**config.mk**
```make
export PLATFORM = asap7
export DESIGN_NAME = uart_rx_os
export DESIGN_NICKNAME = d
export VERILOG_FILES = /design/src/rtl/uart_rx_os.sv
export SDC_FILE = /design/constraint.sdc
export NUM_CORES = 1
export LEC_CHECK = 0
export ABC_AREA = 1
export BUFFER_PORTS_ARGS = -buffer_cell BUFx2_ASAP7_75t_R
export CORE_UTILIZATION = 40
export CORNER = BC
export DETAILED_ROUTE_END_ITERATION = 7
export MAX_ROUTING_LAYER = M5
export PLACE_DENSITY = 0.69
export SLEW_MARGIN = 15
export SYNTH_ARGS = -nofsm -noshare
export SYNTH_HDL_FRONTEND = slang
export SYNTH_SLANG_ARGS = --single-unit
```
**constraint.sdc**
```tcl
# times in ps, capacitances in fF
create_clock -name clk -period 220 [get_ports clk]
set_input_delay 11 -clock clk [delete_from_list [all_inputs] [get_ports clk]]
set_output_delay 11 -clock clk [all_outputs]
set_load 2 [all_outputs]
```
**src/rtl/uart_rx_os.sv**
```systemverilog
// uart_rx_os: oversampling UART receiver with majority-vote sampling, error/break detection and show-ahead FIFO
module uart_rx_os #(
    parameter int CLK_FREQ   = 1000000,
    parameter int BAUD_RATE  = 9600,
    parameter int OVERSAMPLE = 16,
    parameter int DATA_BITS  = 8,
    parameter bit PARITY_EN  = 1'b0,
    parameter bit PARITY_ODD = 1'b0,
    parameter int STOP_BITS  = 1,
    parameter int FIFO_DEPTH = 4
) (
    input  logic                         clk,
    input  logic                         rst,
    input  logic                         rx,
    input  logic                         rd_en,
    output logic                         rx_valid,
    output logic [DATA_BITS-1:0]         rx_data,
    output logic                         rx_frame_err,
    output logic                         rx_parity_err,
    output logic                         overrun,
    output logic                         break_det,
    output logic [$clog2(FIFO_DEPTH):0]  fifo_count
);
    localparam int DIV = CLK_FREQ / (BAUD_RATE * OVERSAMPLE);
    localparam int DW  = DIV > 1 ? $clog2(DIV) : 1;
    localparam int SW  = $clog2(OVERSAMPLE);
    localparam int M   = OVERSAMPLE / 2;
    localparam int BW  = $clog2(DATA_BITS) + 1;
    localparam int AW  = $clog2(FIFO_DEPTH);
    localparam int FW  = DATA_BITS + 2;

    typedef enum logic [2:0] {IDLE, START, DATA, PARITY, STOP, BREAK} state_t;

    state_t               state_q, state_d;
    logic [DW-1:0]        div_q;
    logic [1:0]           sync_q;
    logic [SW-1:0]        sc_q, sc_d;
    logic [1:0]           smp_q, smp_d;
    logic [BW-1:0]        bi_q, bi_d;
    logic [DATA_BITS-1:0] data_q, data_d;
    logic                 par_err_q, par_err_d, par_bit_q, par_bit_d;
    logic                 frame_err_q, frame_err_d, stop0_q, stop0_d;
    logic                 tick, rxs, vote, decide, fe_now, first_stop, push, brk;
    logic [FW-1:0]        mem_q [FIFO_DEPTH];
    logic [AW-1:0]        wr_q, rd_q;
    logic [AW:0]          count_q;
    logic                 full, pop, wr;

    assign tick   = div_q == DW'(DIV - 1);
    assign rxs    = sync_q[1];
    assign vote   = (smp_q[0] & smp_q[1]) | (smp_q[0] & rxs) | (smp_q[1] & rxs);
    assign decide = tick && sc_q == SW'(M + 1);

    // free-running oversample tick, never re-phased by the line
    always_ff @(posedge clk or posedge rst) begin
        if (rst) div_q <= '0;
        else div_q <= tick ? '0 : div_q + DW'(1);
    end

    // two-flop synchroniser, reset to the idle level
    always_ff @(posedge clk or posedge rst) begin
        if (rst) sync_q <= 2'b11;
        else sync_q <= {sync_q[0], rx};
    end

    // FSM state and frame datapath registers
    always_ff @(posedge clk or posedge rst) begin
        if (rst) begin
            state_q     <= IDLE;
            sc_q        <= '0;
            smp_q       <= '0;
            bi_q        <= '0;
            data_q      <= '0;
            par_err_q   <= 1'b0;
            par_bit_q   <= 1'b0;
            frame_err_q <= 1'b0;
            stop0_q     <= 1'b0;
        end else begin
            state_q     <= state_d;
            sc_q        <= sc_d;
            smp_q       <= smp_d;
            bi_q        <= bi_d;
            data_q      <= data_d;
            par_err_q   <= par_err_d;
            par_bit_q   <= par_bit_d;
            frame_err_q <= frame_err_d;
            stop0_q     <= stop0_d;
        end
    end

    // next-state: sample counter, vote capture, bit decisions and push/break generation
    always_comb begin
        state_d     = state_q;
        sc_d        = sc_q;
        smp_d       = smp_q;
        bi_d        = bi_q;
        data_d      = data_q;
        par_err_d   = par_err_q;
        par_bit_d   = par_bit_q;
        frame_err_d = frame_err_q;
        stop0_d     = stop0_q;
        push        = 1'b0;
        brk         = 1'b0;
        fe_now      = frame_err_q | ~vote;
        first_stop  = bi_q == '0 ? vote : stop0_q;
        if (state_q != IDLE && state_q != BREAK && tick) begin
            sc_d = sc_q == SW'(OVERSAMPLE - 1) ? '0 : sc_q + SW'(1);
            if (sc_q == SW'(M - 1)) smp_d[0] = rxs;
            if (sc_q == SW'(M)) smp_d[1] = rxs;
        end
        case (state_q)
            IDLE: if (tick && !rxs) begin
                state_d     = START;
                sc_d        = '0;
                bi_d        = '0;
                frame_err_d = 1'b0;
                par_err_d   = 1'b0;
                par_bit_d   = 1'b0;
            end
            START: if (decide) state_d = vote ? IDLE : DATA;
            DATA: if (decide) begin
                data_d = {vote, data_q[DATA_BITS-1:1]};
                bi_d   = bi_q + BW'(1);
                if (bi_q == BW'(DATA_BITS - 1)) begin
                    bi_d    = '0;
                    state_d = PARITY_EN ? PARITY : STOP;
                end
            end
            PARITY: if (decide) begin
                par_bit_d = vote;
                par_err_d = ^data_q ^ vote ^ PARITY_ODD;
                state_d   = STOP;
            end
            STOP: if (decide) begin
                frame_err_d = fe_now;
                stop0_d     = first_stop;
                bi_d        = bi_q + BW'(1);
                if (bi_q == BW'(STOP_BITS - 1)) begin
                    brk     = data_q == '0 && !par_bit_q && !first_stop;
                    push    = !brk;
                    state_d = brk ? BREAK : IDLE;
                end
            end
            BREAK: if (tick && rxs) state_d = IDLE;
            default: state_d = IDLE;
        endcase
    end

    assign full = count_q == (AW + 1)'(FIFO_DEPTH);
    assign pop  = rd_en && count_q != '0;
    assign wr   = push && (!full || pop);

    // FIFO storage; word is {parity_err, frame_err, data}
    always_ff @(posedge clk) begin
        if (wr) mem_q[wr_q] <= {par_err_q, fe_now, data_q};
    end

    // FIFO pointers, occupancy and registered event pulses
    always_ff @(posedge clk or posedge rst) begin
        if (rst) begin
            wr_q      <= '0;
            rd_q      <= '0;
            count_q   <= '0;
            overrun   <= 1'b0;
            break_det <= 1'b0;
        end else begin
            wr_q      <= wr_q + AW'(wr);
            rd_q      <= rd_q + AW'(pop);
            count_q   <= count_q + (AW + 1)'(wr) - (AW + 1)'(pop);
            overrun   <= push && full && !pop;
            break_det <= brk;
        end
    end

    assign rx_valid   = count_q != '0;
    assign fifo_count = count_q;
    assign {rx_parity_err, rx_frame_err, rx_data} = rx_valid ? mem_q[rd_q] : '0;
endmodule

```
**asap7_excerpts/config.mk**
```make
# From asap7/config.mk (excerpt)
# The design's config.mk overrides what is set with ?=.
export DONT_USE_CELLS          = *x1p*_ASAP7* *xp*_ASAP7*
export DONT_USE_CELLS          += SDF* ICG*
export IO_PLACER_H             ?= M4
export IO_PLACER_V             ?= M5
export PLACE_DENSITY ?= 0.60
export MIN_ROUTING_LAYER       ?= M2
export MIN_CLK_ROUTING_LAYER   ?= M4
export MAX_ROUTING_LAYER       ?= M7
```
**asap7_excerpts/tech.lef**
```lef
# From asap7/lef/asap7_tech_1x_201209.lef (excerpt)
LAYER M2
  TYPE ROUTING ;
  DIRECTION HORIZONTAL ;
  WIDTH 0.018 ;
  PITCH 0.045 0.036 ;
END M2
LAYER M3
  TYPE ROUTING ;
  DIRECTION VERTICAL ;
  PITCH 0.036 ;
  WIDTH 0.018 ;
END M3
LAYER M4
  TYPE ROUTING ;
  DIRECTION HORIZONTAL ;
  PITCH 0.048 ;
  WIDTH 0.024 ;
END M4
LAYER M5
  TYPE ROUTING ;
  DIRECTION VERTICAL ;
  PITCH 0.048 ;
  WIDTH 0.024 ;
END M5
LAYER M6
  TYPE ROUTING ;
  DIRECTION HORIZONTAL ;
  PITCH 0.064 ;
  WIDTH 0.032 ;
END M6
LAYER M7
  TYPE ROUTING ;
  DIRECTION VERTICAL ;
  PITCH 0.064 ;
  WIDTH 0.032 ;
  TYPE ROUTING ;
  DIRECTION VERTICAL ;
END M7
# From asap7/lef/asap7sc7p5t_28_R_1x_220121a.lef (excerpt)
SITE asap7sc7p5t
  CLASS CORE ;
  SIZE 0.054 BY 0.270 ;
END asap7sc7p5t
```
**asap7_excerpts/setRC.tcl**
```tcl
# From asap7/setRC.tcl (excerpt)
# Resistance in kohm and capacitance in fF, per um of wire. Final timing uses extracted values instead.
set_layer_rc -layer M2 -resistance 4.62311E-02 -capacitance 1.84542E-01
set_layer_rc -layer M3 -resistance 3.63251E-02 -capacitance 1.53955E-01
set_layer_rc -layer M4 -resistance 2.03083E-02 -capacitance 1.89434E-01
set_layer_rc -layer M5 -resistance 1.93005E-02 -capacitance 1.71593E-01
set_layer_rc -layer M6 -resistance 1.18619E-02 -capacitance 1.76146E-01
set_layer_rc -layer M7 -resistance 1.25311E-02 -capacitance 1.47030E-01
set_wire_rc -signal -resistance 3.23151E-02 -capacitance 1.73323E-01
set_wire_rc -clock -resistance 5.13971E-02 -capacitance 1.44549E-01
```
**asap7_excerpts/cells.lib**
```liberty
/* Parts of the Liberty data used for synthesis and timing (excerpt, values as in the source). It
   holds, for a selection of cell families, the type with the most total area after synthesis of run
   1. It also covers part of the worst setup path after synthesis of run 1. Some of that path's arcs
   have their delay table, with only the index points near the path's slews and loads. Where several
   tables fit an arc's edges, the slowest sets its delay; tables that set no delay on this path are
   left out. Further tables are examples, with their first few index points only. Units and nominal
   conditions, the same in each file, are given once. Everything else is left out. */
/* asap7/lib/NLDM/asap7sc7p5t_AO_RVT_FF_nldm_211120.lib.gz */
library (asap7sc7p5t_AO_RVT_FF_nldm_211120) {
  delay_model : table_lookup;
  capacitive_load_unit (1,ff);
  leakage_power_unit : "1pW";
  time_unit : "1ps";
  voltage_unit : "1V";
  nom_temperature : 0;
  nom_voltage : 0.77;
  operating_conditions (PVT_0P77V_0C) {
    process : 1;
    temperature : 0;
    voltage : 0.77;
  }
  lu_table_template (delay_template_7x7_x1) {
    variable_1 : input_net_transition;
    variable_2 : total_output_net_capacitance;
  }
  power_lut_template (power_template_7x7_x1) {
    variable_1 : input_transition_time;
    variable_2 : total_output_net_capacitance;
  }
  cell (AO21x1_ASAP7_75t_R) {
    area : 0.08748;
    leakage_power () {
      value : 82.0151;
    }
    pin (Y) {
      direction : output;
      function : "(A1 * A2) + (B)";
      internal_power () {
        related_pin : "B";
        when : "(!A1 * !A2)";
        rise_power (power_template_7x7_x1) {
          index_1 ("5, 10, 20");
          index_2 ("0.72, 1.44, 2.88");
          values ( \
            "0.124563, 0.130423, 0.135505", \
            "0.118582, 0.123404, 0.128664", \
            "0.11508, 0.119451, 0.125006" \
          );
        }
      }
    }
    pin (A1) {
      direction : input;
      capacitance : 0.620008;
      rise_capacitance : 0.620008;
      fall_capacitance : 0.611597;
    }
    pin (A2) {
      direction : input;
      capacitance : 0.634173;
      rise_capacitance : 0.634173;
      fall_capacitance : 0.634001;
    }
    pin (B) {
      direction : input;
      capacitance : 0.634463;
      rise_capacitance : 0.626818;
      fall_capacitance : 0.634463;
    }
  }
  cell (AOI21x1_ASAP7_75t_R) {
    area : 0.11664;
    pin (Y) {
      direction : output;
      function : "(!A1 * !B) + (!A2 * !B)";
      timing () {
        related_pin : "B";
        timing_sense : negative_unate;
        timing_type : combinational;
        when : "(A1 * !A2)";
        cell_rise (delay_template_7x7_x1) {
          index_1 ("10, 20");
          index_2 ("1.44, 2.88");
          values ( \
            "10.9626, 14.6989", \
            "13.8547, 17.8818" \
          );
        }
      }
    }
    pin (A1) {
      direction : input;
      capacitance : 1.23979;
      rise_capacitance : 1.22328;
      fall_capacitance : 1.23979;
    }
    pin (A2) {
      direction : input;
      capacitance : 1.08977;
      rise_capacitance : 1.08884;
      fall_capacitance : 1.08977;
    }
    pin (B) {
      direction : input;
      capacitance : 1.24162;
      rise_capacitance : 1.24162;
      fall_capacitance : 1.23913;
    }
  }
}
/* asap7/lib/NLDM/asap7sc7p5t_INVBUF_RVT_FF_nldm_220122.lib.gz */
library (asap7sc7p5t_INVBUF_RVT_FF_nldm_211120) {
  lu_table_template (delay_template_7x7_x1) {
    variable_1 : input_net_transition;
    variable_2 : total_output_net_capacitance;
  }
  cell (INVx2_ASAP7_75t_R) {
    area : 0.05832;
    pin (Y) {
      direction : output;
      function : "!A";
      timing () {
        related_pin : "A";
        timing_sense : negative_unate;
        timing_type : combinational;
        cell_rise (delay_template_7x7_x1) {
          index_1 ("20, 40");
          index_2 ("1.44, 2.88");
          values ( \
            "8.25895, 11.2629", \
            "10.978, 14.9511" \
          );
        }
      }
    }
    pin (A) {
      direction : input;
      capacitance : 1.32045;
      rise_capacitance : 1.31949;
      fall_capacitance : 1.32045;
    }
  }
}
/* asap7/lib/NLDM/asap7sc7p5t_OA_RVT_FF_nldm_211120.lib.gz */
library (asap7sc7p5t_OA_RVT_FF_nldm_211120) {
  lu_table_template (delay_template_7x7_x1) {
    variable_1 : input_net_transition;
    variable_2 : total_output_net_capacitance;
  }
  cell (OAI21x1_ASAP7_75t_R) {
    area : 0.11664;
    pin (Y) {
      direction : output;
      function : "(!A1 * !A2) + (!B)";
      timing () {
        related_pin : "A1";
        timing_sense : negative_unate;
        timing_type : combinational;
        cell_rise (delay_template_7x7_x1) {
          index_1 ("10, 20");
          index_2 ("0.72, 1.44, 2.88");
          values ( \
            "9.12952, 11.0154, 14.7337", \
            "11.6419, 13.9745, 17.9575" \
          );
        }
      }
    }
    pin (A1) {
      direction : input;
      capacitance : 1.23921;
      rise_capacitance : 1.23921;
      fall_capacitance : 1.22492;
    }
    pin (A2) {
      direction : input;
      capacitance : 1.07892;
      rise_capacitance : 1.07761;
      fall_capacitance : 1.07892;
    }
    pin (B) {
      direction : input;
      capacitance : 1.37889;
      rise_capacitance : 1.37827;
      fall_capacitance : 1.37889;
    }
  }
}
/* asap7/lib/NLDM/asap7sc7p5t_SIMPLE_RVT_FF_nldm_211120.lib.gz */
library (asap7sc7p5t_SIMPLE_RVT_FF_nldm_250407) {
  lu_table_template (delay_template_7x7) {
    variable_1 : input_net_transition;
    variable_2 : total_output_net_capacitance;
  }
  cell (NAND2x2_ASAP7_75t_R) {
    area : 0.1458;
    pin (Y) {
      direction : output;
      function : "(!A) + (!B)";
      timing () {
        related_pin : "B";
        timing_sense : negative_unate;
        timing_type : combinational;
        cell_fall (delay_template_7x7) {
          index_1 ("10, 20, 40");
          index_2 ("1.44, 2.88, 5.76");
          values ( \
            "6.33679, 8.18775, 11.2237", \
            "7.66387, 10.1078, 13.9841", \
            "9.16517, 12.4305, 17.5801" \
          );
        }
      }
    }
    pin (A) {
      direction : input;
      capacitance : 2.09909;
      rise_capacitance : 2.09909;
      fall_capacitance : 2.03619;
    }
    pin (B) {
      direction : input;
      capacitance : 2.22176;
      rise_capacitance : 2.21795;
      fall_capacitance : 2.22176;
    }
  }
  cell (NAND3x1_ASAP7_75t_R) {
    area : 0.16038;
    cell_leakage_power : 109.163;
    leakage_power () {
      value : 109.163;
    }
    pin (Y) {
      direction : output;
      function : "(!A) + (!B) + (!C)";
    }
    pin (A) {
      direction : input;
      capacitance : 1.42068;
      rise_capacitance : 1.41627;
      fall_capacitance : 1.42068;
    }
    pin (B) {
      direction : input;
      capacitance : 1.38196;
      rise_capacitance : 1.38196;
      fall_capacitance : 1.33708;
    }
    pin (C) {
      direction : input;
      capacitance : 1.33341;
      rise_capacitance : 1.33341;
      fall_capacitance : 1.28371;
    }
  }
  cell (NOR2x1_ASAP7_75t_R) {
    area : 0.08748;
    cell_leakage_power : 45.8729;
    leakage_power () {
      value : 45.8729;
    }
    pin (Y) {
      direction : output;
      function : "(!A * !B)";
    }
    pin (A) {
      direction : input;
      capacitance : 1.08944;
      rise_capacitance : 1.05275;
      fall_capacitance : 1.08944;
    }
    pin (B) {
      direction : input;
      capacitance : 1.10419;
      rise_capacitance : 1.10419;
      fall_capacitance : 1.10223;
    }
  }
  cell (NOR2x2_ASAP7_75t_R) {
    area : 0.1458;
    pin (Y) {
      direction : output;
      function : "(!A * !B)";
      timing () {
        related_pin : "A";
        timing_sense : negative_unate;
        timing_type : combinational;
        cell_rise (delay_template_7x7) {
          index_1 ("10, 20, 40");
          index_2 ("2.88, 5.76, 11.52");
          values ( \
            "10.0268, 13.8147, 21.2859", \
            "11.9701, 16.1739, 23.7155", \
            "14.6001, 19.6314, 28.2149" \
          );
        }
      }
    }
    pin (A) {
      direction : input;
      capacitance : 2.10831;
      rise_capacitance : 2.03878;
      fall_capacitance : 2.10831;
    }
    pin (B) {
      direction : input;
      capacitance : 2.22658;
      rise_capacitance : 2.22658;
      fall_capacitance : 2.22236;
    }
  }
  cell (XOR2x2_ASAP7_75t_R) {
    area : 0.16038;
    pin (Y) {
      direction : output;
      function : "(A * !B) + (!A * B)";
      timing () {
        related_pin : "B";
        timing_sense : non_unate;
        timing_type : combinational;
        cell_rise (delay_template_7x7) {
          index_1 ("10, 20, 40");
          index_2 ("1.44, 2.88");
          values ( \
            "25.3921, 28.0178", \
            "28.3523, 30.9757", \
            "32.7811, 35.3928" \
          );
        }
      }
    }
    pin (A) {
      direction : input;
      capacitance : 0.995826;
      rise_capacitance : 0.918719;
      fall_capacitance : 0.995826;
    }
    pin (B) {
      direction : input;
      capacitance : 1.08174;
      rise_capacitance : 1.08174;
      fall_capacitance : 1.0752;
    }
  }
}
/* asap7/lib/NLDM/asap7sc7p5t_SEQ_RVT_FF_nldm_220123.lib */
library (asap7sc7p5t_SEQ_RVT_FF_nldm_220123) {
  lu_table_template (delay_template_7x7) {
    variable_1 : input_net_transition;
    variable_2 : total_output_net_capacitance;
  }
  power_lut_template (passive_power_template_7x1) {
    variable_1 : input_transition_time;
  }
  cell (DFFASRHQNx1_ASAP7_75t_R) {
    area : 0.37908;
    leakage_power () {
      value : 190.671;
    }
    pin (QN) {
      direction : output;
      function : "IQN";
      timing () {
        related_pin : "CLK";
        timing_sense : non_unate;
        timing_type : rising_edge;
        cell_rise (delay_template_7x7) {
          index_1 ("5, 10");
          index_2 ("2.88, 5.76");
          values ( \
            "46.3054, 55.9834", \
            "47.8334, 57.5094" \
          );
        }
      }
    }
    pin (CLK) {
      direction : input;
      capacitance : 0.503152;
      rise_capacitance : 0.503152;
      fall_capacitance : 0.502958;
      internal_power () {
        when : "(!D * !RESETN * !SETN * !QN)";
        rise_power (passive_power_template_7x1) {
          index_1 ("5, 10, 20");
          values ( \
            "0.3345, 0.32966, 0.324972" \
          );
        }
      }
    }
    pin (D) {
      direction : input;
      capacitance : 0.623429;
      rise_capacitance : 0.623429;
      fall_capacitance : 0.620511;
    }
    pin (RESETN) {
      direction : input;
      capacitance : 0.802909;
      rise_capacitance : 0.802909;
      fall_capacitance : 0.800303;
    }
    pin (SETN) {
      direction : input;
      capacitance : 1.16446;
      rise_capacitance : 1.16211;
      fall_capacitance : 1.16446;
    }
    ff (IQN,IQNN) {
      clear : "!SETN";
      clocked_on : "CLK";
      next_state : "!D";
      preset : "!RESETN";
    }
  }
}
```
## Cells and area after synthesis of run 1, for the excerpt's cell types

Cells by type:

| cell type | number | area of all instances (um^2) |
|---|---|---|
| DFFASRHQNx1 | 39 | 14.784 |
| AO21x1 | 81 | 7.086 |
| NOR2x1 | 49 | 4.287 |
| AOI21x1 | 35 | 4.082 |
| NAND3x1 | 23 | 3.689 |
| NAND2x2 | 24 | 3.499 |
| XOR2x2 | 14 | 2.245 |
| OAI21x1 | 18 | 2.100 |
| NOR2x2 | 4 | 0.583 |
| INVx2 | 4 | 0.233 |
| other types (20) | 233 | 28.198 |
| all cells | 524 | 70.786 |

## Cell delays on the worst setup path before layout of run 1

Ideal clock, no wire load.

| launch | value |
|---|---|
| kind | register to register |
| clock arrival at the launching flip-flop | 0.0 ps |

Arcs:

| cell type | arc | edges | input slew (ps) | fanout | load (fF) | arc delay (ps) |
|---|---|---|---|---|---|---|
| DFFASRHQNx1 | CLK -> QN | rise -> rise | 0.0 | 4 | 3.57 | 47.1 |
| NAND2x1 | B -> Y | rise -> fall | 31.3 | 4 | 4.58 | 20.1 |
| INVx2 | A -> Y | fall -> rise | 27.8 | 1 | 2.22 | 11.2 |
| NAND2x2 | B -> Y | rise -> fall | 13.3 | 3 | 4.56 | 10.8 |
| OAI21x1 | A1 -> Y | fall -> rise | 14.7 | 1 | 1.10 | 11.4 |
| NOR2x1 | B -> Y | rise -> fall | 14.2 | 3 | 4.59 | 17.9 |
| NOR2x2 | A -> Y | fall -> rise | 27.9 | 2 | 3.99 | 14.7 |
| NOR2x1 | B -> Y | rise -> fall | 18.9 | 2 | 1.92 | 12.5 |
| AOI21x1 | B -> Y | fall -> rise | 16.0 | 2 | 2.02 | 14.3 |
| NOR2x1 | B -> Y | rise -> fall | 19.1 | 1 | 1.65 | 11.8 |
| FAx1 | CI -> CON | fall -> rise | 18.4 | 1 | 1.08 | 19.4 |
| XOR2x2 | B -> Y | rise -> rise | 32.3 | 1 | 0.92 | 30.1 |
| XOR2x2 | A -> Y | rise -> rise | 7.9 | 1 | 0.62 | 22.8 |

| end of the path | value |
|---|---|
| data arrival time | 244.2 ps |
| data required time | 205.3 ps |
| path slack | -38.9 ps |

==> summary.txt, run 1 <==
Outcome
  • Outcome: finished, violations left
  • Failing checks: negative setup slack

Floorplanning
  • Core ar.: 171 um^2
  • IO Count: 20
  • Die span in y: 15.3 um
  • Initial Utilization: 41.3%
  • Die ar.: 234 um^2
  • Die width: 15.3 um
  • # rows: 48

Yosys
  • Count leader, synth: AO21x1
  • Synth top cells by count: AO21x1, INVx1, NOR2x1
  • Yosys top cell area share: roughly a fifth
  • Mean cell area of the mapped netlist: 0.135 um^2
  • Main flop type after synthesis: DFFHQNx1
  • Synth warnings: 1
  • Area contributors post-synth: DFFASRHQNx1, DFFHQNx1, AO21x1
  • Seq cells post-synth: between 70 and 80
  • Synth cell types: 30
  • Largest area contributor in the netlist: DFFASRHQNx1
  • Cell count after synthesis: 524
  • Share of flip-flops with an asynchronous set or reset: 49.4%
  • Seq/Total Area, Yosys: 37.4%
  • Post-synthesis cell area: just over 70 um^2

Finish
  • NumNets Final: between 600 and 700
  • Fillers: 866
  • Share of cells above drive strength 1: 31.9%
  • Layout area overhead: 24.4%
  • Number of diodes: 0

Critical path
  • Critical Path Start Type: register
  • WS Path Type: register to register
  • WP data required: about 260 ps
  • FF-to-FF setup slack: -26 ps
  • Reg2Reg Depth: 11
  • Critical-path maximum fanout: 4
  • Reg-to-reg endpoint: fifo_count[2]
  • WP data arrival: 281 ps
  • Critical path endpoint category: register
  • R2R Path Start: smp_q[1]

Pwr
  • Sw Share: 36.7%
  • Pwr dens: 26200 mW/mm^2
  • Clk pwr share: 24.7%
  • P_int: 1.46 mW
  • Total Power: 2.31 mW
  • P_leak: 57.3 nW
  • Gate power share: 50.2%
  • Sequential power share: 25.1%
  • Sw Pwr: between 0.8 and 0.9 mW
  • VDD IR max: between 9 and 10 mV

CTS
  • TritonCTS clock tree: built
  • H-tree Lvls: 3
  • Worst-path clk slew: 20 ps
  • CTS buffer count: 9
  • CTS max path bufs: 2
  • Sink Count: slightly below 80
  • Root Driver: BUFx4
  • Clock latency on the worst-skew pair: 48 ps

Route
  • DRT Wirelength: 1280 um
  • WL M2: between 500 and 600 um
  • Avg WL per Cell: 1.65 um
  • DR vias: 4782
  • Detailed-route vias per instance: 6.16
  • # DRC: 0
  • First drt pass iteration count: 4
  • Remaining antenna violation count after routing: 0
  • Initial drt markers: 86
  • Top layer reached by signal wires: M5
  • Routed wl M3: 680 um
  • M4 routed WL: 68 um

Timing
  • Post-layout min period: between 200 and 250 ps
  • Worst rel slew slack: 65.6%
  • Max Fclk: 4.06 GHz
  • Tightest Pin Transition: 110 ps
  • Fin crit share: 112%
  • Pins Over Slew Limit: 0
  • Skew final: 3.14 ps
  • # setup viols final: 2
  • Final hold violation count: 0
  • Final setup margin: -26.1 ps
  • Fin Hold WS: 6.21 ps
  • RSZ-0062 raised after global routing: true

Job
  • Max_cap viols: 0

Global routing
  • Number of global-route vias before repair: 4666
  • Global-route wire length before repair: 2160 um
  • Overflow after GRT: 0
  • GRT Overall Usage: 9.34%
  • Pin count of the biggest net entering global routing: 26

Placement
  • Port Buffers: 19
  • Gp weighted congestion: 0.604
  • Detail Placement HPWL: about 1000 um

Worst hold path
  • Hold Path Class: input port to register
  • Hold_sp: rx
  • Hold path cells: 5
  • Hold EP: sync_q[0]
==> critical path: stages (launching register included) <==
cell and delay (ps):
DFFASRHQNx1 55, AOI21x1 13, NOR2x1 14, OAI21x1 12, NOR2x1 18, NOR2x2 11
NOR2x1 12, AOI21x1 14, NOR2x1 12, FAx1 19, XOR2x2 30, XOR2x2 23
==> worst max path at each step <==
stage / from / to / slack, ps / cells after the start
floorplan: bi_q[3] / fifo_count[2] / -34 / 12
global placement: bi_q[1] / fifo_count[2] / -19 / 11
detailed placement: bi_q[1] / fifo_count[2] / -25 / 11
CTS: smp_q[1] / fifo_count[2] / -28 / 11
global route: smp_q[1] / fifo_count[2] / -38 / 11
finish: smp_q[1] / fifo_count[2] / -26 / 11
==> area by class of cell <==
type	instances	area, um^2	area share [%]
clock buffers	14	2.78	3.16
clock inverters	2	0.394	0.447
inverters	75	3.48	3.96
multi-input cells	343	38.6	43.9
flip-flops and latches	79	26.4	30.0
well taps	96	2.80	3.18
tie cells	39	1.71	1.94
repair buffers	128	11.8	13.4
==> repair_timing <==
action,in CTS,in global routing
setup endpoints to repair,40,43
hold buffers,6,0
setup buffers,6,10
hold endpoints to repair,15,0
cloned,2,2
gates resized for setup,14,12
pin swaps,8,31
==> cell usage in the layout (no fill, tap or decap), drive strengths merged <==
master,instances
AND3,20
AOI21,35
INV,76
OAI21,18
AND4,3
NAND3,25
TIEHI,39
OA21,4
DFFASRHQN,39
NOR2,53
NAND2,53
DFFHQN,40
OA211,1
FA,1
OR3,3
BUF,142
XOR2,15
CKINVDC,1
AO21,81
AND2,9
NOR3,22
==> routing by layer <==
metal | GRT usage (%) | vias to the layer above
M4 | 1.39 | 25
M7 | - | -
M5 | 1.99 | 0
M3 | 15.5 | 141
M2 | 15.8 | 2672
M1 | - | 1944
M6 | - | 0
==> through the flow <==
stage                     setup TNS (ps)  std cells  cell area, um^2  utilization (%)  worst slack, ps
final                              -26.8        776             88.1             51.4            -26.1
after global routing                -298        776             88.1             51.4            -38.5
after CTS                          -27.9        767             86.9             50.7            -27.5
after detailed placement            -206        737             82.2             48.0            -24.9
after global placement             -67.1        737             82.2             48.0            -18.8
after floorplan                    -38.6        562             72.7                -            -34.4
==> cells by family (layout without fill, tap and decap cells) <==
family / count (synthesis) / count (layout) / synth area share [%]
adder cells (fa/ha/maj): 1 / 1 / 0.288
XOR/XNOR: 15 / 15 / 3.42
AND/OR/NAND/NOR: 188 / 188 / 30.8
AO/OA/AOI/OAI: 139 / 139 / 19.5
buffers and inverters: 101 / 219 / 8.57
other: 1 / 39 / 0.0618
flip-flops: 79 / 79 / 37.4
==> registers in the layout (all words and copies together) (netlist names), 3 cells and up <==
register	flops
sc_q	4
bi_q	4
div_q	3
state_q	3
mem_q	40
fifo_count	3
data_q	8
==> power groups by stage <==
stage / logic, mW / clock network (mW) / registers (mW)
finish: 1.16 / 0.571 / 0.580
global route: 1.21 / 0.589 / 0.582
CTS: 1.13 / 0.575 / 0.580
detailed placement: 1.08 / 0 / 0.598
global placement: 1.07 / 0 / 0.596
floorplan: 0.773 / 0 / 0.615
(Power assumes the default switching activity.)
==> run 2: changes to the inputs <==
--- a/config.mk
+++ b/config.mk
@@ -5,13 +5,13 @@
 export SDC_FILE = /design/constraint.sdc
 export NUM_CORES = 1
 export LEC_CHECK = 0
-export ABC_AREA = 1
 export BUFFER_PORTS_ARGS = -buffer_cell BUFx2_ASAP7_75t_R
 export CORE_UTILIZATION = 40
 export CORNER = BC
 export DETAILED_ROUTE_END_ITERATION = 7
 export MAX_ROUTING_LAYER = M5
 export PLACE_DENSITY = 0.69
+export REMOVE_ABC_BUFFERS = 1
 export SLEW_MARGIN = 15
 export SYNTH_ARGS = -nofsm -noshare
 export SYNTH_HDL_FRONTEND = slang
==> run 2 against run 1 <==
Effect of this change:
- the flow still finishes with violations (negative setup slack)
- worst setup slack gained 11 ps
- first-iteration DRC count shrank 37%
- synthesized cell count shrank 12%
- register-to-register slack gained 11 ps
- design area shrank 15%
- critical path type unchanged
- highest routed layer unchanged
==> summary.txt, run 2 <==
Outcome
  • Outcome: finished, violations left
  • Failing checks: negative setup slack

CTS
  • H-tree Lvls: 3
  • Sink Count: 79
  • Clock latency on the worst-skew pair: 48 ps
  • CTS buffer count: 9
  • CTS max path bufs: 2
  • Worst-path clk slew: 17 ps
  • TritonCTS clock tree: built
  • Root Driver: BUFx4

Critical path
  • CP max stage cell: DFFASRHQNx1
  • R2R Path Start: data_q[4]
  • Critical Path Start Type: register
  • CP max stage delay: roughly 45 ps
  • Critical-path maximum fanout: 2
  • Buffers and inverters on the worst path: 0
  • WS Path Type: register to register
  • FF-to-FF setup slack: -15 ps
  • Cell with the most instances on the worst path: XNOR2x2
  • Reg-to-reg endpoint: fifo_count[2]
  • Critical path cell sequence: AND4x1 -> AND4x1 -> OR4x1 -> XNOR2x2 -> AND2x4 -> FAx1 -> XNOR2x2 -> XNOR2x2
  • WP data arrival: about 270 ps
  • WP data required: 256 ps
  • CP delay by family, top: simple AND/OR/NAND/NOR gates
  • Critical path endpoint category: register
  • Reg2Reg Depth: 8

Worst hold path
  • Hold Path Class: input port to asynchronous set/reset pin

Yosys
  • Synth cell types: 40
  • Largest area contributor in the netlist: DFFASRHQNx1
  • Post-synthesis cell area: 64.6 um^2
  • Synth top cells by count: OA21x2, INVx1, AOI21x1
  • Count leader, synth: OA21x2
  • Main flop type after synthesis: DFFHQNx1
  • Cell count after synthesis: around 460
  • Mean cell area of the mapped netlist: 0.140 um^2
  • Share of flip-flops with an asynchronous set or reset: around 49%
  • Synth warnings: 1
  • Yosys top cell area share: 22.9%
  • Area contributors post-synth: DFFASRHQNx1, DFFHQNx1, OA21x2
  • Seq cells post-synth: 79
  • Seq/Total Area, Yosys: 40.9%

Global routing
  • GRT Overall Usage: under 10%
  • Pin count of the biggest net entering global routing: between 40 and 50
  • Number of global-route vias before repair: between 4000 and 5000
  • Global-route wire length before repair: 1960 um
  • Overflow after GRT: 0

Floorplanning
  • Core ar.: between 150 and 200 um^2
  • # rows: 46
  • IO Count: 20
  • Die ar.: 216 um^2
  • Initial Utilization: 41.2%
  • Die width: 14.7 um
  • Die span in y: around 15 um

Route
  • DRT Wirelength: between 1000 and 1500 um
  • Detailed-route vias per instance: 6.65
  • Initial drt markers: 54
  • WL M2: 458 um
  • M4 routed WL: 76 um
  • DR vias: about 4400
  • Avg WL per Cell: 1.78 um
  • Routed wl M3: 625 um
  • # DRC: 0
  • Remaining antenna violation count after routing: 0
  • First drt pass iteration count: 3

Timing
  • Tightest Pin Transition: 133 ps
  • Post-layout min period: around 240 ps
  • Final hold violation count: 0
  • Pins Over Slew Limit: 0
  • Max Fclk: 4.25 GHz
  • RSZ-0062 raised after global routing: true
  • Fin crit share: 107%
  • Final setup margin: -15.3 ps
  • # setup viols final: 23
  • Skew final: about 3.2 ps
  • Setup TNS: -50.7 ps
  • Fin Hold WS: 3.80 ps
  • Worst rel slew slack: between 50% and 60%

Placement
  • Detail Placement HPWL: 882 um
  • Dpl cells: 633
  • Gp weighted congestion: 0.615
  • Pre-CTS WS: -19.3 ps
  • Post-DP Area: about 72 um^2
  • Port Buffers: 19

Finish
  • Commonest cells after routing, fill and taps aside: OA21x2, BUFx3, INVx1
  • Design area: 75.0 um^2
  • Core Util, Final: 47.8%
  • Finished Layout Cells: 665
  • Largest regs: mem_q x40, data_q x8
  • Layout area overhead: 16.1%
  • Share of cells above drive strength 1: just over 40%
  • Top reg by flops: mem_q
  • Number of diodes: 0
  • Max FFs per register: 40
  • Most common cell after layout, fill and taps aside: OA21x2
  • NumNets Final: around 570

Pwr
  • Sw Share: 38.7%
  • Clk pwr share: 16.2%
  • P_leak: approximately 49 nW
  • VDD IR max: 5.52 mV
  • Sequential power share: 30.7%
  • Total Power: slightly below 2 mW
  • P_int: 1.18 mW
  • Gate power share: a little over half
  • Sw Pwr: 0.744 mW
  • Pwr dens: 25600 mW/mm^2

Job
  • Max_cap viols: 0
run 2: changes by cell type after synthesis, moves of 13 or more:
cell     change
OA211x2     +23
NAND3x1     -20
NOR3x1      -21
AO21x1      -72
AOI21x1     +13
NOR2x1      -43
XNOR2x2     +13
OA21x2      +51
OAI21x1     -15
NAND2x2     -22
INVx1       -17
run 2: per-layer routing:
metal	track usage, %	share of wire (%)	vias to the layer above
M1	-	-	1748
M2	15.2	39	2513
M3	15.2	53	142
M4	2.20	6.4	20
M5	1.76	1.8	0
M6	-	0	0
M7	-	0	-
run 2: cells by family (layout without fill, tap and decap cells):
kind of cell	count (synthesis)	after routing	share of synthesized area (%)
other cells	1	39	0.0677
compound gates	148	148	25.7
buf+inv	91	163	9.95
flops	79	79	40.9
xor+xnor	15	15	3.72
simple gates	126	126	18.8
fa+ha+maj	3	3	0.722
run 2: worst max-delay path by stage:
stage	startpoint	end	slack (ps)	depth (start not counted)
after floorplan	state_q[2]	mem_q[3][8]	-54	4
after detailed placement	bi_q[1]	fifo_count[2]	-19	8
after CTS	bi_q[3]	fifo_count[2]	-17	8
after global placement	bi_q[1]	fifo_count[2]	-17	8
final	data_q[4]	fifo_count[2]	-15	8
after global routing	data_q[2]	fifo_count[2]	-20	8
run 2: final cells by class:
class	count	area, um^2
clock buffer	11	1.06
clock inverter	4	0.321
fill	784	81.9
inverter	55	2.46
multi-input combinational	292	31.8
sequential	79	26.4
tap	92	2.68
tie	39	1.71
timing repair buffer	93	8.54
run 2: tightest hold or removal path, cell delays in order:
cell,delay [ps]
BUFx2,10
BUFx2,12
INVx1,46
run 2: power groups by stage:
stage               clock [mW]  combinational (mW)  sequential, mW
global placement             0               0.987           0.608
CTS                      0.315                1.01           0.591
global route             0.328                1.07           0.593
finish                   0.312                1.02           0.590
floorplan                    0               0.637           0.703
detailed placement           0               0.996           0.609
run 2: what timing repair did:
item	4_1_cts	5_1_grt
setup buffers	4	4
pin swaps	3	5
resized for setup	7	4
hold endpoints to repair	20	0
hold buffers	7	0
gates cloned	2	0
endpoints found under the setup margin	29	45
==> run 3: changes to the inputs <==
--- a/config.mk
+++ b/config.mk
@@ -10,7 +10,7 @@
 export CORNER = BC
 export DETAILED_ROUTE_END_ITERATION = 7
 export MAX_ROUTING_LAYER = M5
-export PLACE_DENSITY = 0.69
+export PLACE_DENSITY = 0.67
 export REMOVE_ABC_BUFFERS = 1
 export SLEW_MARGIN = 15
 export SYNTH_ARGS = -nofsm -noshare
==> run 3 against run 2 <==
Effect of this change:
- the flow still finishes with violations (negative setup slack)
- first-iteration DRC count up 19%
- via count is 0.79% higher
- sequential share of layout area down 0.59 points
- worst setup slack worse by 5.0 ps
- register-to-register slack worse by 5 ps
- die area did not move
- critical path depth did not move
- critical path type unchanged
- critical endpoint unchanged
- largest power group unchanged
- highest routed layer unchanged
==> summary.txt, run 3 (synthesis gave the netlist of run 2 again) <==
Route
  • Detailed-route vias per instance: 6.64
  • Avg WL per Cell: 1.77 um
  • DR vias: 4458
  • # DRC: 0
  • DRT Wirelength: about 1200 um
  • First drt pass iteration count: 4
  • Initial drt markers: 64
  • Remaining antenna violation count after routing: 0

CTS
  • CTS buffer count: 9
  • TritonCTS clock tree: built
  • H-tree Lvls: 3
  • Sink Count: roughly 80
  • Root Driver: BUFx4
  • Clock latency on the worst-skew pair: 48 ps
  • Worst-path clk slew: 20 ps
  • CTS max path bufs: 2

Critical path
  • Setup crit start: bi_q[3]
  • WP data arrival: 275 ps
  • WP data required: 255 ps
  • R2R Path Start: bi_q[3]
  • Critical-path maximum fanout: 2
  • WS Path Type: register to register
  • Critical Path Start Type: register
  • Critical path endpoint category: register

Floorplanning
  • Core ar.: 157 um^2
  • Initial Utilization: between 40% and 50%
  • # rows: 46
  • Die width: between 10 and 15 um
  • IO Count: 20
  • Die span in y: 14.7 um
  • Die ar.: 216 um^2

Placement
  • Gp weighted congestion: 0.604
  • Port Buffers: 19
  • Detail Placement HPWL: 880 um

Timing
  • Skew final: 3.32 ps
  • Max Fclk: 4.16 GHz
  • Worst rel slew slack: 58.3%
  • Setup TNS: -106 ps
  • Pins Over Slew Limit: 0
  • RSZ-0062 raised after global routing: true
  • # setup viols final: 32
  • Final hold violation count: 0
  • Tightest Pin Transition: 133 ps
  • Fin crit share: 109%
  • Final setup margin: -20.2 ps
  • Post-layout min period: 240 ps
  • Fin Hold WS: 3.46 ps

Finish
  • Number of diodes: 0
  • Area of the multi-input gates: 31.8 um^2
  • Fillers: 782
  • Commonest cells after routing, fill and taps aside: OA21x2, BUFx3, INVx1
  • Layout area overhead: 18.1%
  • Core Util, Final: 48.6%
  • Share of cells above drive strength 1: 42.0%
  • Register area: ~26 um^2
  • Top reg by flops: mem_q
  • Max FFs per register: 40
  • NumNets Final: ~580
  • Largest regs: mem_q x40, data_q x8

Job
  • Max_cap viols: 0

Outcome
  • Failing checks: negative setup slack
  • Outcome: finished, violations left

Pwr
  • Sw Pwr: 0.765 mW
  • P_int: 1.25 mW
  • Sw Share: 37.9%
  • P_leak: 50.9 nW
  • Gate power share: 51.5%
  • Total Power: 2.02 mW
  • Clk pwr share: 19.6%
  • Sequential power share: 29.0%
  • Pwr dens: around 26000 mW/mm^2
  • VDD IR max: roughly 6.7 mV

Global routing
  • Global-route wire length before repair: 1990 um
  • Overflow after GRT: 0
  • Pin count of the biggest net entering global routing: 42
  • Number of global-route vias before repair: 4340
  • GRT Overall Usage: about a tenth

Worst hold path
  • Hold Path Class: input port to asynchronous set/reset pin
## run 3: worst paths after layout
path | end | slack, ps | depth (start not counted)
worst max-delay path | fifo_count[2] | -20 | 8
worst min-delay path | sc_q[3] | 3 | 3
worst max register to register | fifo_count[2] | -20 | 8
worst min register to register | sync_q[1] | 31 | 1
max in group asynchronous | rd_q[1] | 152 | 4
min in group clk | sync_q[0] | 7 | 5
## run 3: power by group through the flow
stage | registers [mW] | logic, mW | clock network (mW)
2_1_floorplan | 0.703 | 0.637 | 0
3_3_place_gp | 0.599 | 1.02 | 0
3_5_place_dp | 0.600 | 1.03 | 0
4_1_cts | 0.582 | 1.05 | 0.399
5_1_grt | 0.587 | 1.08 | 0.415
6_report | 0.584 | 1.04 | 0.395
## run 3: critical path, cell delays in order, from the launching register on
cell,delay (ps)
DFFASRHQNx1,52
NAND2x2,9
OR5x1,32
OR4x1,32
XNOR2x2,23
AND2x4,14
FAx1,16
XNOR2x2,28
XNOR2x2,20
## run 3: metal layers
layer  vias up  routed length, um  GRT usage, %
M1        1759                  -             -
M2        2490                454          15.5
M3         178                629          15.4
M4          31                 79          1.68
M5           0                 26          2.13
M6           0                  0             -
M7           -                  0             -
## run 3: area by class of cell
class	instances	area share, %
Timing Repair Buffer	98	12.1
Clock buffer	11	1.93
Multi-Input combinational cell	292	41.7
Clock inverter	5	0.592
Inverter	55	3.23
Tap cell	92	3.52
Tie cell	39	2.24
Sequential cell	79	34.7
## run 3: repair_timing
item	CTS	global route
resized for setup	14	4
setup endpoints to repair	45	43
setup buffers	9	3
cloned	4	0
pin swaps	10	9
hold buffers	6	0
endpoints found under the hold margin	21	0
## run 3: metrics by stage
stage	setup WS [ps]	cell area, um^2	std cells
2_1_floorplan	-53.7	62.3	465
5_1_grt	-23.7	76.3	671
3_3_place_gp	-24.1	72.1	635
6_report	-20.2	76.3	671
3_5_place_dp	-25.9	72.1	635
4_1_cts	-22.6	76.2	670
